<file path="src/rtl/id_ex_stage.sv">
// id_ex_stage: ID/EX pipeline register with load-use stall, bubble insertion and branch flush; define HAZARD_STATS_EN for hazard counters
module id_ex_stage #(
    parameter int N = 64
`ifdef HAZARD_STATS_EN
    , parameter int CNT_W = 32
`endif
) (
    input  logic         clk,
    input  logic         reset_n,
    input  logic         IF_ID_valid,
    input  logic [4:0]   IF_ID_rs1,
    input  logic [4:0]   IF_ID_rs2,
    input  logic [4:0]   IF_ID_rd,
    input  logic         IF_ID_useRs1,
    input  logic         IF_ID_useRs2,
    input  logic         IF_ID_regWrite,
    input  logic         IF_ID_memRead,
    input  logic         IF_ID_memWrite,
    input  logic         IF_ID_memtoReg,
    input  logic         IF_ID_aluSrc,
    input  logic         IF_ID_branch,
    input  logic [3:0]   IF_ID_aluControl,
    input  logic [N-1:0] IF_ID_readData1,
    input  logic [N-1:0] IF_ID_readData2,
    input  logic [N-1:0] IF_ID_signImm,
    input  logic [N-1:0] IF_ID_pc,
    input  logic         flush,
    input  logic         hold,
    output logic         ID_EX_valid,
    output logic [4:0]   ID_EX_rs1,
    output logic [4:0]   ID_EX_rs2,
    output logic [4:0]   ID_EX_rd,
    output logic         ID_EX_useRs1,
    output logic         ID_EX_useRs2,
    output logic         ID_EX_regWrite,
    output logic         ID_EX_memRead,
    output logic         ID_EX_memWrite,
    output logic         ID_EX_memtoReg,
    output logic         ID_EX_aluSrc,
    output logic         ID_EX_branch,
    output logic [3:0]   ID_EX_aluControl,
    output logic [N-1:0] ID_EX_readData1,
    output logic [N-1:0] ID_EX_readData2,
    output logic [N-1:0] ID_EX_signImm,
    output logic [N-1:0] ID_EX_pc,
`ifdef HAZARD_STATS_EN
    output logic [CNT_W-1:0] bubble_count,
    output logic [CNT_W-1:0] flush_count,
`endif
    output logic         stall
);
    logic w_lu;
    logic w_load;
    logic w_bub;

    // load-use detection; XZR never hazards, and a reset pipeline never stalls
    always_comb begin
        w_lu = ID_EX_valid & ID_EX_memRead & (ID_EX_rd != 5'd31) & IF_ID_valid &
               ((IF_ID_useRs1 & (IF_ID_rs1 == ID_EX_rd)) | (IF_ID_useRs2 & (IF_ID_rs2 == ID_EX_rd)));
        stall  = reset_n & (w_lu | hold) & ~flush;
        w_load = flush | ~hold;
        w_bub  = flush | w_lu | ~IF_ID_valid;
    end

    // pipeline register: flush > hold > load-use bubble > capture
    always_ff @(posedge clk or negedge reset_n) begin
        if (!reset_n) begin
            ID_EX_valid      <= 1'b0;
            ID_EX_rs1        <= '0;
            ID_EX_rs2        <= '0;
            ID_EX_rd         <= '0;
            ID_EX_useRs1     <= 1'b0;
            ID_EX_useRs2     <= 1'b0;
            ID_EX_regWrite   <= 1'b0;
            ID_EX_memRead    <= 1'b0;
            ID_EX_memWrite   <= 1'b0;
            ID_EX_memtoReg   <= 1'b0;
            ID_EX_aluSrc     <= 1'b0;
            ID_EX_branch     <= 1'b0;
            ID_EX_aluControl <= '0;
            ID_EX_readData1  <= '0;
            ID_EX_readData2  <= '0;
            ID_EX_signImm    <= '0;
            ID_EX_pc         <= '0;
        end else if (w_load) begin
            ID_EX_valid      <= ~w_bub;
            ID_EX_rs1        <= w_bub ? 5'd31 : IF_ID_rs1;
            ID_EX_rs2        <= w_bub ? 5'd31 : IF_ID_rs2;
            ID_EX_rd         <= w_bub ? 5'd31 : IF_ID_rd;
            ID_EX_useRs1     <= ~w_bub & IF_ID_useRs1;
            ID_EX_useRs2     <= ~w_bub & IF_ID_useRs2;
            ID_EX_regWrite   <= ~w_bub & IF_ID_regWrite;
            ID_EX_memRead    <= ~w_bub & IF_ID_memRead;
            ID_EX_memWrite   <= ~w_bub & IF_ID_memWrite;
            ID_EX_memtoReg   <= ~w_bub & IF_ID_memtoReg;
            ID_EX_aluSrc     <= ~w_bub & IF_ID_aluSrc;
            ID_EX_branch     <= ~w_bub & IF_ID_branch;
            ID_EX_aluControl <= w_bub ? '0 : IF_ID_aluControl;
            ID_EX_readData1  <= w_bub ? '0 : IF_ID_readData1;
            ID_EX_readData2  <= w_bub ? '0 : IF_ID_readData2;
            ID_EX_signImm    <= w_bub ? '0 : IF_ID_signImm;
            ID_EX_pc         <= w_bub ? '0 : IF_ID_pc;
        end
    end

`ifdef HAZARD_STATS_EN
    // saturating counts of load-use bubbles and flush bubbles
    always_ff @(posedge clk or negedge reset_n) begin
        if (!reset_n) begin
            bubble_count <= '0;
            flush_count  <= '0;
        end else begin
            if (~flush & ~hold & w_lu & ~&bubble_count) bubble_count <= bubble_count + 1'b1;
            if (flush & ~&flush_count) flush_count <= flush_count + 1'b1;
        end
    end
`endif
endmodule

</file>
<file path="config.mk">
export PLATFORM = asap7
export DESIGN_NAME = id_ex_stage
export DESIGN_NICKNAME = d
export VERILOG_FILES = /design/src/rtl/id_ex_stage.sv
export SDC_FILE = /design/constraint.sdc
export NUM_CORES = 1
export LEC_CHECK = 0
export BUFFER_PORTS_ARGS = -buffer_cell BUFx2_ASAP7_75t_R
export CORE_MARGIN = 2
export CORE_UTILIZATION = 40
export CORNER = WC
export CTS_BUF_LIST = BUFx16f_ASAP7_75t_R
export DETAILED_ROUTE_END_ITERATION = 8
export GPL_TIMING_DRIVEN = 0
export PLACE_DENSITY_LB_ADDON = 0.08
export SLEW_MARGIN = 10
export SYNTH_ARGS = -nofsm -noshare
export SYNTH_HDL_FRONTEND = slang
export SYNTH_SLANG_ARGS = --single-unit
</file>
<file path="constraint.sdc">
# times in ps, capacitances in fF
create_clock -name clk -period 1200 [get_ports clk]
set_input_delay 60 -clock clk [delete_from_list [all_inputs] [get_ports clk]]
set_output_delay 60 -clock clk [all_outputs]
set_load 5 [all_outputs]
</file>
# Word-level counts from Yosys, hierarchy flattened
# Index checks and enable logic that the tools add are counted.
# classes
bitwise	25
mux	8
eq_ne	3
# ops
cell	count
$mux 64	4
$and 1x1->1	16
$mux 5	3
$eq 5x5->1	2
$ne 5x5->1 const B	1
$or 1x1->1	5
$mux 4	1
$not 1->1	4
# totals
out_inout_bits	285
regBits	284
inputBits	288
word_cells	53

# Logic depth before layout (Yosys ltp)
# Gate-level depths: netlist of run 1.
# depth
ltp_word	8
depth_mapped	7
mapped_depth_nobuf	4

# Worst setup path after synthesis of run 1
# OpenSTA, ideal clock, no wires.
# synth_timing
kind	reg2out
start	register ID_EX_rd[1]
end	output port stall
required_ps	1140.0
path_buffers	2
stages_incl_launch_ff	7
slack_ps	753.4
arrival_time_ps	386.6
path_cell_list	DFFASRHQNx1 > XOR2x2 > OA211x2 > AO32x1 > BUFx2 > AO32x1 > BUFx2
# synth_via
elab_chain_cells	7
word_cells_on_any_way	12
cone_classes	eq/ne: 3; bitwise: 9
# synth_rtl
element	line	source
start, declared	32	output logic [4:0] ID_EX_rd,
start signal, assigned	89	ID_EX_rd <= w_bub ? 5'd31 : IF_ID_rd;
$ne 5x5->1 or $eq 5x5->1 (tied branches)	58, 59	
$and 1x1->1 (on tied branches)	58, 59	
$and 1x1->1 or $or 1x1->1 (tied branches)	58, 59	
$and 1x1->1 *	58	w_lu = ID_EX_valid & ID_EX_memRead & (ID_EX_rd != 5'd31) & IF_ID_valid &
$or 1x1->1 *	60	stall = reset_n & (w_lu | hold) & ~flush;
$and 1x1->1 * (2 in series)	60	
end, declared	50	output logic stall
# Mark *: on every way between the ends. The rest lies on a longest branch, timed or not.

# Worst setup path in the final report of run 1
# Ends and elaborated chain as after synthesis.

==> results.ini, run 1 <==
[run_status]
status=complete, no violations

[power_and_ir_drop]
combPwrFrac=0.309
clkPwrFrac=0.344
swShare=0.362
seq_power_share=0.347
leakage_nw=3200
power_density_mw_per_mm2=1670
power.internal_w=0.000316
power.net_switching_w=0.000181
ir_drop_v=0.000867

[logic_synthesis]
synth_xor_area_frac=0.00557
syn-instance-count=1672
yosysSeqAreaShare=0.467
yosys.area_share.simple=0.130
synth.area.top_cells=DFFASRHQNx1, AO32x1, AND4x1
yosysUniqueCellTypes=25
synth_area_leader_cell=DFFASRHQNx1
avgSynthCellArea_um2=0.138
yosys_warnings=1
synth_comb_area_leader=compound AO/OA/AOI/OAI gates
synth_area_um2=230
synth_top_area_frac=0.467
synthAdderAreaFrac=0
synth_compound_area_frac=0.270
ys_seq_elements=284

[worst_setup_path]
startpoint_type=register
crit_family=compound AO/OA/AOI/OAI gates
r2r_start=ID_EX_rd[1]
endpoint_kind=output port
critPathKind=register to output port
crit_top_cell=BUFx2
critPathArrivalTime_ps=554
critPathBufInv=3
worstPathRequired_ps=1140
critPathLaunch=ID_EX_rd[1]
cp_slowest_cell=DFFASRHQNx1
worst_path_largest_cell_delay_ps=114
path_cells=XOR2x2, OA211x2, AO32x1, BUFx2, AO32x1, BUFx2, BUFx2
worst-path-max-fanout=8

[final_layout]
nets=2841
regArea_um2=108
antenna_cells=0
multi_input_area_um2=93.4
drive_above_1_share=0.409
fill_cells=3254
post-route-util=0.526
final_cell_area_um2=299
layoutNonFillerInstCount=2741
area_growth_pct=29.8

[floorplan]
die_w_um=28.0
initial_utilization=0.405
ioPinCount=573
core.rowCount=88
die_area_um2=784
core_um2=568
die_h_um=28.0

[clocking]
post_cts_resized=0
cts_root_buf=BUFx16f
clock_path_buffers=3
tritoncts=built
numCtsBuffers=19
path_clk_slew_ps=23
clock_latency_ps=103
cts_sinks=284
cts-htree-levels=1

[grt]
grt_pass1_vias=19209
grt_max_degree=64
grt_overflow_total=0
grt_pass1_wl_um=12000
track_usage=0.122

[drt]
vias=21988
drtIter0Drc=688
drcViolationCount=0
viasPerCell=8.02
drt_pre_antenna_iters=4
drt-total-wl_um=8440
ant_nets=0
drt-wirelength-per-cell_um=3.08

[sta]
tightestPinTransition_ps=137
period_share=0.512
drv_slew=0
setup_tns_ps=0
setup_viol=0
post-route-min-period_ps=614
grt_setup_unrepaired=false
hold_viol_final=0
setup_ws_ps=586
fin_worst_skew_ps=9.81
relSlewSlack=0.572
fmax_mhz=1630

[place]
portBuffers=570
placed_cell_area_um2=292
place_inst=2706
dp_hpwl_um=6450
post-place-ws_ps=652
gp_congestion=0.588

[worst_hold_path]
hold_class=input pin to async pin

[flow_run]
maxCapViolations=0

[state kept, by name (all words and copies together), names as in the netlist, 4 cells and up]
| name | count |
|---|---|
| ID_EX_aluControl | 4 |
| ID_EX_rd | 5 |
| ID_EX_readData2 | 64 |
| ID_EX_rs2 | 5 |
| ID_EX_signImm | 64 |
| ID_EX_readData1 | 64 |
| ID_EX_rs1 | 5 |
| ID_EX_pc | 64 |
[worst reg2reg max path, delay by kind of cell, from the launching register on]
kind / cells / stage delay, ps
buffers and inverters: 2 / 153
DFF: 1 / 114
AOI/OAI and AO/OA: 3 / 160
xor gates and xnor gates: 1 / 56
[placed cells by master, fill, tap and decap left out, drive strengths merged]
master / count
AND2: 1
AND3: 13
AND4: 268
AO21: 268
AO32: 279
AOI21: 9
AOI22: 1
BUF: 811
DFFASRHQN: 284
INV: 310
NAND2: 3
NAND3: 1
NOR2: 2
OA21: 6
OA211: 1
OA22: 8
OAI21: 1
OR4: 6
OR5: 1
TIEHI: 284
XOR2: 8
[kinds of logic (layout without fill, tap and decap cells)]
logic type	Yosys count	in the layout
AO/OA/AOI/OAI	573	573
buffers and inverters	511	1121
AND/OR/NAND/NOR	295	295
flip-flops	284	284
XOR/XNOR	8	8
other	1	284
[cell type report]
type                            instances  area share
Sequential cell                       284       0.360
Multi-Input combinational cell        876       0.313
Timing Repair Buffer                  577       0.147
Buffer                                215      0.0545
Inverter                              296      0.0433
Tie cell                              284      0.0415
Clock buffer                           19      0.0204
Tap cell                              176      0.0172
Clock inverter                         14     0.00336
[metrics by stage]
| step | hold WS [ps] | power [W] |
|---|---|---|
| CTS | 5.56 | 0.000502 |
| finish | 11.2 | 0.000500 |
| global placement | 111 | 0.000328 |
| detailed placement | 64.2 | 0.000330 |
| floorplan | 31.8 | 0.000277 |
| global route | 7.62 | 0.000515 |
[power groups by stage]
stage | registers, W | clock network (W) | logic (W)
after global routing | 0.000174 | 0.000180 | 0.000160
after CTS | 0.000174 | 0.000174 | 0.000154
final | 0.000174 | 0.000172 | 0.000154
after detailed placement | 0.000177 | 0 | 0.000154
after global placement | 0.000178 | 0 | 0.000151
after floorplan | 0.000176 | 0 | 0.000101
[metal layers]
layer / vias up / track usage / wire length, µm / share of wire
M1: 7697 / - / - / -
M2: 11852 / 0.267 / 2940 / 0.35
M3: 2034 / 0.220 / 3670 / 0.43
M4: 399 / 0.0606 / 1170 / 0.14
M5: 6 / 0.0550 / 664 / 0.079
M6: 0 / 0 / 1 / 0.00012
M7: - / 0 / 0 / 0
[repair_timing]
item                                   in CTS  in global routing
hold buffers                                2                  0
endpoints found under the hold margin      13                  0
setup buffers                               0                  0
[worst paths after layout]
check                      cells past startpoint  slack [ps]                  end
hold reg to reg                                2         114         ID_EX_rs2[4]
min in group clk                               3          11  ID_EX_readData1[37]
setup / recovery                               7         586                stall
max in group asynchronous                      5         963         ID_EX_pc[10]
hold / removal                                 3          11  ID_EX_readData2[43]
setup reg to reg                               6         684    ID_EX_signImm[24]
[Yosys cell counts]
library cell / number
TIEHIx1: 1
BUFx2: 186
AOI21x1: 9
OA21x2: 6
INVx1: 296
AND4x1: 268
AND3x1: 13
DFFASRHQNx1: 284
AOI22x1: 1
NAND2x1: 3
OR4x1: 6
OR5x1: 1
BUFx3: 24
OA22x2: 8
NAND3x2: 1
NOR2x1: 2
AO21x1: 67
BUFx4f: 3
BUFx6f: 2
XOR2x2: 8
AND2x2: 1
OA211x2: 1
OAI21x1: 1
AO21x2: 201
AO32x1: 279
No activity file was read; power rests on OpenSTA's default activity.
==> run 2, diff against run 1 <==
==> constraint.sdc (replaced) <==
# times in ps, capacitances in fF
create_clock -name clk -period 535 [get_ports clk]
set_input_delay 26.75 -clock clk [delete_from_list [all_inputs] [get_ports clk]]
set_output_delay 26.75 -clock clk [all_outputs]
set_load 5 [all_outputs]
==> run 2 against run 1 <==
Sequential power up 120%; combinational power up 140%; global-route usage up 0.30 points; critical path depth down 2; register-to-register slack worse by 660 ps.
==> results.ini, run 2 (synthesis gave the netlist of run 1 again) <==
[drt]
vias=23464  ; was 21,988
drtIter0Drc=653  ; was 688
drcViolationCount=0  ; unchanged
drt-total-wl_um=8640  ; was 8440 µm
drt_pre_antenna_iters=4  ; unchanged
wl_m4_um=1140  ; was 1170 µm
top_layer=M6  ; unchanged
dr_wl_m3_um=3930  ; was 3670 µm
ant_nets=0  ; unchanged
drt-wirelength-per-cell_um=2.85  ; was 3.08 µm
wl_m2_um=3000  ; was 2940 µm
viasPerCell=7.73  ; was 8.02

[grt]
grt_pass1_vias=20644  ; was 19,209
grt_overflow_total=0  ; unchanged
track_usage=0.125  ; was 0.122
grt_max_degree=64  ; unchanged
grt_pass1_wl_um=12500  ; was 12,000 µm

[power_and_ir_drop]
power_w=0.00115  ; was 0.000500 W
ir_drop_v=0.00196  ; was 0.000867 V
power_density_mw_per_mm2=3580  ; was 1670 mW/mm²
leakage_nw=3500  ; was 3200 nW

[worst_setup_path]
endpoint_kind=output port  ; unchanged
worstPathRequired_ps=508  ; was 1140 ps
critPathKind=register to output port  ; unchanged
worst-path-max-fanout=4  ; was 8
critPathArrivalTime_ps=490  ; was 554 ps
startpoint_type=register  ; unchanged
r2r_end=ID_EX_readData2[28]  ; was ID_EX_signImm[24]
r2r_start=ID_EX_rd[1]  ; unchanged
r2r_cells=6  ; unchanged
rrSetupSlack_ps=22  ; was 684 ps

[place]
dp_hpwl_um=6450  ; unchanged
portBuffers=570  ; unchanged
place_inst=2706  ; unchanged
post-place-ws_ps=23.7  ; was 652 ps
gp_congestion=0.588  ; unchanged

[final_layout]
multi_input_area_um2=93.6  ; was 93.4 µm²
nets=3136  ; was 2,841
antenna_cells=0  ; unchanged
layoutNonFillerInstCount=3036  ; was 2,741
post-route-util=0.564  ; was 0.526
final_common_cell=BUFx2  ; unchanged
regArea_um2=108  ; unchanged
most-common-layout-cells=BUFx2, INVx1, DFFASRHQNx1, TIEHIx1, AO32x1  ; unchanged
fill_cells=3160  ; was 3,254
area_growth_pct=39.2  ; was 29.8%
drive_above_1_share=0.471  ; was 0.409

[floorplan]
die_w_um=28.0  ; unchanged
core_um2=568  ; unchanged
die_area_um2=784  ; unchanged
ioPinCount=573  ; unchanged
core.rowCount=88  ; unchanged
initial_utilization=0.405  ; unchanged
die_h_um=28.0  ; unchanged

[sta]
fin_hold_ws_ps=6.06  ; was 11.2 ps
fin_worst_skew_ps=9.54  ; was 9.81 ps
drv_slew=0  ; unchanged
fmax_mhz=1940
setup_ws_ps=18.5  ; was 586 ps
period_share=0.965
post-route-min-period_ps=517
hold_viol_final=0  ; unchanged
relSlewSlack=0.612  ; was 0.572
tightestPinTransition_ps=124  ; was 137 ps
grt_setup_unrepaired=false  ; unchanged
setup_viol=0  ; unchanged

[worst_hold_path]
min_from=IF_ID_rd[0]
hold_class=input pin to register  ; was input pin to async pin
holdPathEnd=ID_EX_rd[0]
hold_path_depth=3

[clocking]
tritoncts=built  ; unchanged
cts-htree-levels=1  ; unchanged
clock_path_buffers=3  ; unchanged
cts_sinks=284  ; unchanged
cts_root_buf=BUFx16f  ; unchanged
numCtsBuffers=19  ; unchanged
clock_latency_ps=103  ; about the same
path_clk_slew_ps=20  ; was 23 ps

[flow_run]
maxCapViolations=0  ; unchanged

[run_status]
status=complete, no violations  ; unchanged

==> run 2: changes by cell type in the layout (fill, tap and decap cells not counted) <==
cell and change:
AO32x2 +1, BUFx2 +291, BUFx3 +3, AND3x1 -1
AND3x4 +1, AO32x1 -1, BUFx6f +1
==> run 2: final cells by class <==
cell class              count  area share
clock buffers              19      0.0190
multi-input cells         876       0.292
clock inverters            14     0.00314
inverters                 296      0.0404
flip-flops and latches    284       0.336
plain buffers             213      0.0504
tie cells                 284      0.0387
repair buffers            874       0.205
well taps                 176      0.0160
==> run 2: worst max path at each step <==
stage / from / endpoint / slack, ps / cells after the start
floorplan: ID_EX_rd[1] / ID_EX_readData1[41] / 103 / 6
global placement: reset_n / stall / -781 / 5
detailed placement: ID_EX_rd[1] / ID_EX_signImm[13] / 24 / 6
CTS: ID_EX_rd[1] / stall / 19 / 5
global route: ID_EX_rd[1] / ID_EX_signImm[44] / 6 / 6
finish: ID_EX_rd[1] / stall / 18 / 5
==> run 2: critical path: stages (launching register included) <==
cell and delay (ps):
DFFASRHQNx1 113, OR5x1 99, AND3x4 58, AND3x1 25, AO32x1 54, BUFx6f 36
==> run 2: what timing repair did <==
| action | in CTS | in global routing |
|---|---|---|
| setup buffers | 7 | 0 |
| endpoints found under the setup margin | 1 | 1 |
| hold endpoints to repair | 410 | 13 |
| pin swaps | 5 | 0 |
| resized for setup | 7 | 0 |
| hold buffers | 291 | 2 |
==> run 2: power breakdown <==
part	internal (W)	total (W)	switching, W
logic	0.000154	0.000374	0.000218
clock network	0.000199	0.000385	0.000186
registers	0.000377	0.000389	0.0000108
total	0.000730	0.00115	0.000415
==> run 2: per-layer routing <==
layer / vias up / track usage
M1: 8287 / -
M2: 12629 / 0.276
M3: 2137 / 0.237
M4: 407 / 0.0541
M5: 4 / 0.0463
M6: 0 / 0
M7: - / 0
==> run 2: metrics by stage <==
stage	cell area, µm²	TNS [ps]
after floorplan	243	0
after global placement	289	-122872
after detailed placement	292	0
after CTS	321	0
after global routing	321	0
final	321	0
==> run 3, diff against run 2 <==
--- a/config.mk
+++ b/config.mk
@@ -13,6 +13,7 @@
 export DETAILED_ROUTE_END_ITERATION = 8
 export GPL_TIMING_DRIVEN = 0
 export PLACE_DENSITY_LB_ADDON = 0.08
+export RECOVER_POWER = 25
 export SLEW_MARGIN = 10
 export SYNTH_ARGS = -nofsm -noshare
 export SYNTH_HDL_FRONTEND = slang
==> run 3 against run 2 <==
The flow now finishes with violations (slew limit); design area down 0.11%; critical path type is now input pin to output port; critical path depth rose by 5; clock power hardly changed; largest power group unchanged; wire length hardly changed; global-route usage stayed put.
==> results.ini, run 3 (synthesis gave the netlist of run 1 again) <==
[sta]
hold_viol_final=0  ; unchanged
fmax_mhz=1940  ; about the same
grt_setup_unrepaired=false  ; unchanged
relSlewSlack=-0.184  ; was 0.612
setup_tns_ps=0  ; unchanged
tightestPinTransition_ps=379  ; was 124 ps
setup_viol=0  ; unchanged
fin_hold_ws_ps=6.19  ; was 6.06 ps
period_share=0.965  ; about the same
post-route-min-period_ps=516  ; was 517 ps
fin_worst_skew_ps=9.07  ; was 9.54 ps
drv_slew=51  ; was 0

[final_layout]
area_growth_pct=39.1  ; was 39.2%
nets=3136  ; unchanged
final_cell_area_um2=320  ; was 321 µm²
most-common-layout-cells=BUFx2, INVx1, DFFASRHQNx1, TIEHIx1, AO32x1  ; unchanged
final_common_cell=BUFx2  ; unchanged
antenna_cells=0  ; unchanged
drive_above_1_share=0.471  ; unchanged

[drt]
drt-wirelength-per-cell_um=2.85  ; about the same
drcViolationCount=0  ; unchanged
ant_nets=0  ; unchanged
drt_pre_antenna_iters=4  ; unchanged
vias=23518  ; was 23,464
drtIter0Drc=694  ; was 653
drt-total-wl_um=8650  ; was 8640 µm
viasPerCell=7.75  ; was 7.73

[worst_setup_path]
cp_slowest_cell=BUFx24  ; was DFFASRHQNx1
r2r_start=ID_EX_rd[1]  ; unchanged
startpoint_type=input pin  ; was register
worst-path-max-fanout=61  ; was 4
critPathBufInv=8  ; was 1
worstPathRequired_ps=508  ; about the same
crit_top_cell=BUFx2
critPathKind=input pin to output port  ; was register to output port
endpoint_kind=output port  ; unchanged
critPathLaunch=reset_n  ; was ID_EX_rd[1]
path_cells=BUFx2, BUFx2, BUFx2, BUFx2, BUFx8, BUFx24, BUFx24, AND3x1, AO32x1, BUFx6f  ; was OR5x1, AND3x4, AND3x1, AO32x1, BUFx6f
crit_family=buffers and inverters  ; was simple AND/OR/NAND/NOR gates
critPathArrivalTime_ps=489  ; was 490 ps
worst_path_largest_cell_delay_ps=68  ; was 113 ps

[grt]
grt_pass1_wl_um=12500  ; unchanged
track_usage=0.125  ; unchanged
grt_pass1_vias=20644  ; unchanged
grt_overflow_total=0  ; unchanged
grt_max_degree=64  ; unchanged

[clocking]
path_clk_slew_ps=20  ; about the same
clock_path_buffers=3  ; unchanged
numCtsBuffers=19  ; unchanged
tritoncts=built  ; unchanged
cts_root_buf=BUFx16f  ; unchanged
cts_sinks=284  ; unchanged
cts-htree-levels=1  ; unchanged
clock_latency_ps=103  ; about the same

[place]
dp_hpwl_um=6450  ; unchanged
gp_congestion=0.588  ; unchanged
portBuffers=570  ; unchanged
placed_cell_area_um2=292  ; unchanged

[floorplan]
initial_utilization=0.405  ; unchanged
core_um2=568  ; unchanged
die_area_um2=784  ; unchanged
die_w_um=28.0  ; unchanged
core.rowCount=88  ; unchanged
die_h_um=28.0  ; unchanged
ioPinCount=573  ; unchanged

[power_and_ir_drop]
power_w=0.00115  ; about the same
power_density_mw_per_mm2=3580  ; about the same
ir_drop_v=0.00196  ; about the same
leakage_nw=3490  ; was 3500 nW

[run_status]
status=finished, violations left  ; was complete, no violations
violations=slew limit

[worst_hold_path]
min_from=IF_ID_rd[1]  ; was IF_ID_rd[0]
hold_class=input pin to register  ; unchanged

[flow_run]
maxCapViolations=0  ; unchanged

[run 3: area by class of cell]
class,instances,area (µm²)
Buffer,213,16.2
Clock buffer,19,6.09
Clock inverter,14,1.01
Fill cell,3163,248
Inverter,296,12.9
Multi-Input combinational cell,876,93.6
Sequential cell,284,108
Tap cell,176,5.13
Tie cell,284,12.4
Timing Repair Buffer,874,65.4
[run 3: repair_timing]
item	CTS	global route
resized for setup	7	0
pin swaps	5	0
endpoints found under the hold margin	410	13
hold buffers	291	2
endpoints found under the setup margin	1	1
setup buffers	7	0
[run 3: power breakdown]
part / leakage (nW) / switching, W / internal [W]
clock network: 149 / 0.000187 / 0.000199
logic: 2750 / 0.000218 / 0.000153
registers: 587 / 0.0000108 / 0.000377
total: 3490 / 0.000416 / 0.000729
[run 3: through the flow]
step | worst slack (ps) | utilization | cells
2_1_floorplan | 103 | - | 1955
3_3_place_gp | -781 | 0.509 | 2701
3_5_place_dp | 23.7 | 0.513 | 2706
4_1_cts | 19.4 | 0.564 | 3035
5_1_grt | 6.12 | 0.564 | 3036
6_report | 18.9 | 0.564 | 3036
[run 3: tightest hold or removal path: cells and delay by family]
family	cells	cell delay [ps]
AOI/OAI and AO/OA	1	31
and+or+nand+nor	1	25
buffers and inverters	1	20
[run 3: path summary, 6_finish.rpt]
path	endpoint	slack, ps	cells after the start
min in group asynchronous	ID_EX_readData2[39]	13	5
max in group asynchronous	ID_EX_pc[16]	89	8
max	stall	19	10
max reg2reg	ID_EX_readData2[52]	22	6
min reg2reg	ID_EX_rs2[4]	113	2
min	ID_EX_rd[1]	6	3
[run 3: routing by layer]
metal	wire length (µm)	part of all wire	vias to the layer above	track usage
M5	567	0.066	4	0.0463
M2	2990	0.35	12668	0.276
M4	1160	0.13	415	0.0541
M1	-	-	8287	-
M7	0	0	-	0
M6	1	0.00012	0	0
M3	3930	0.45	2144	0.237
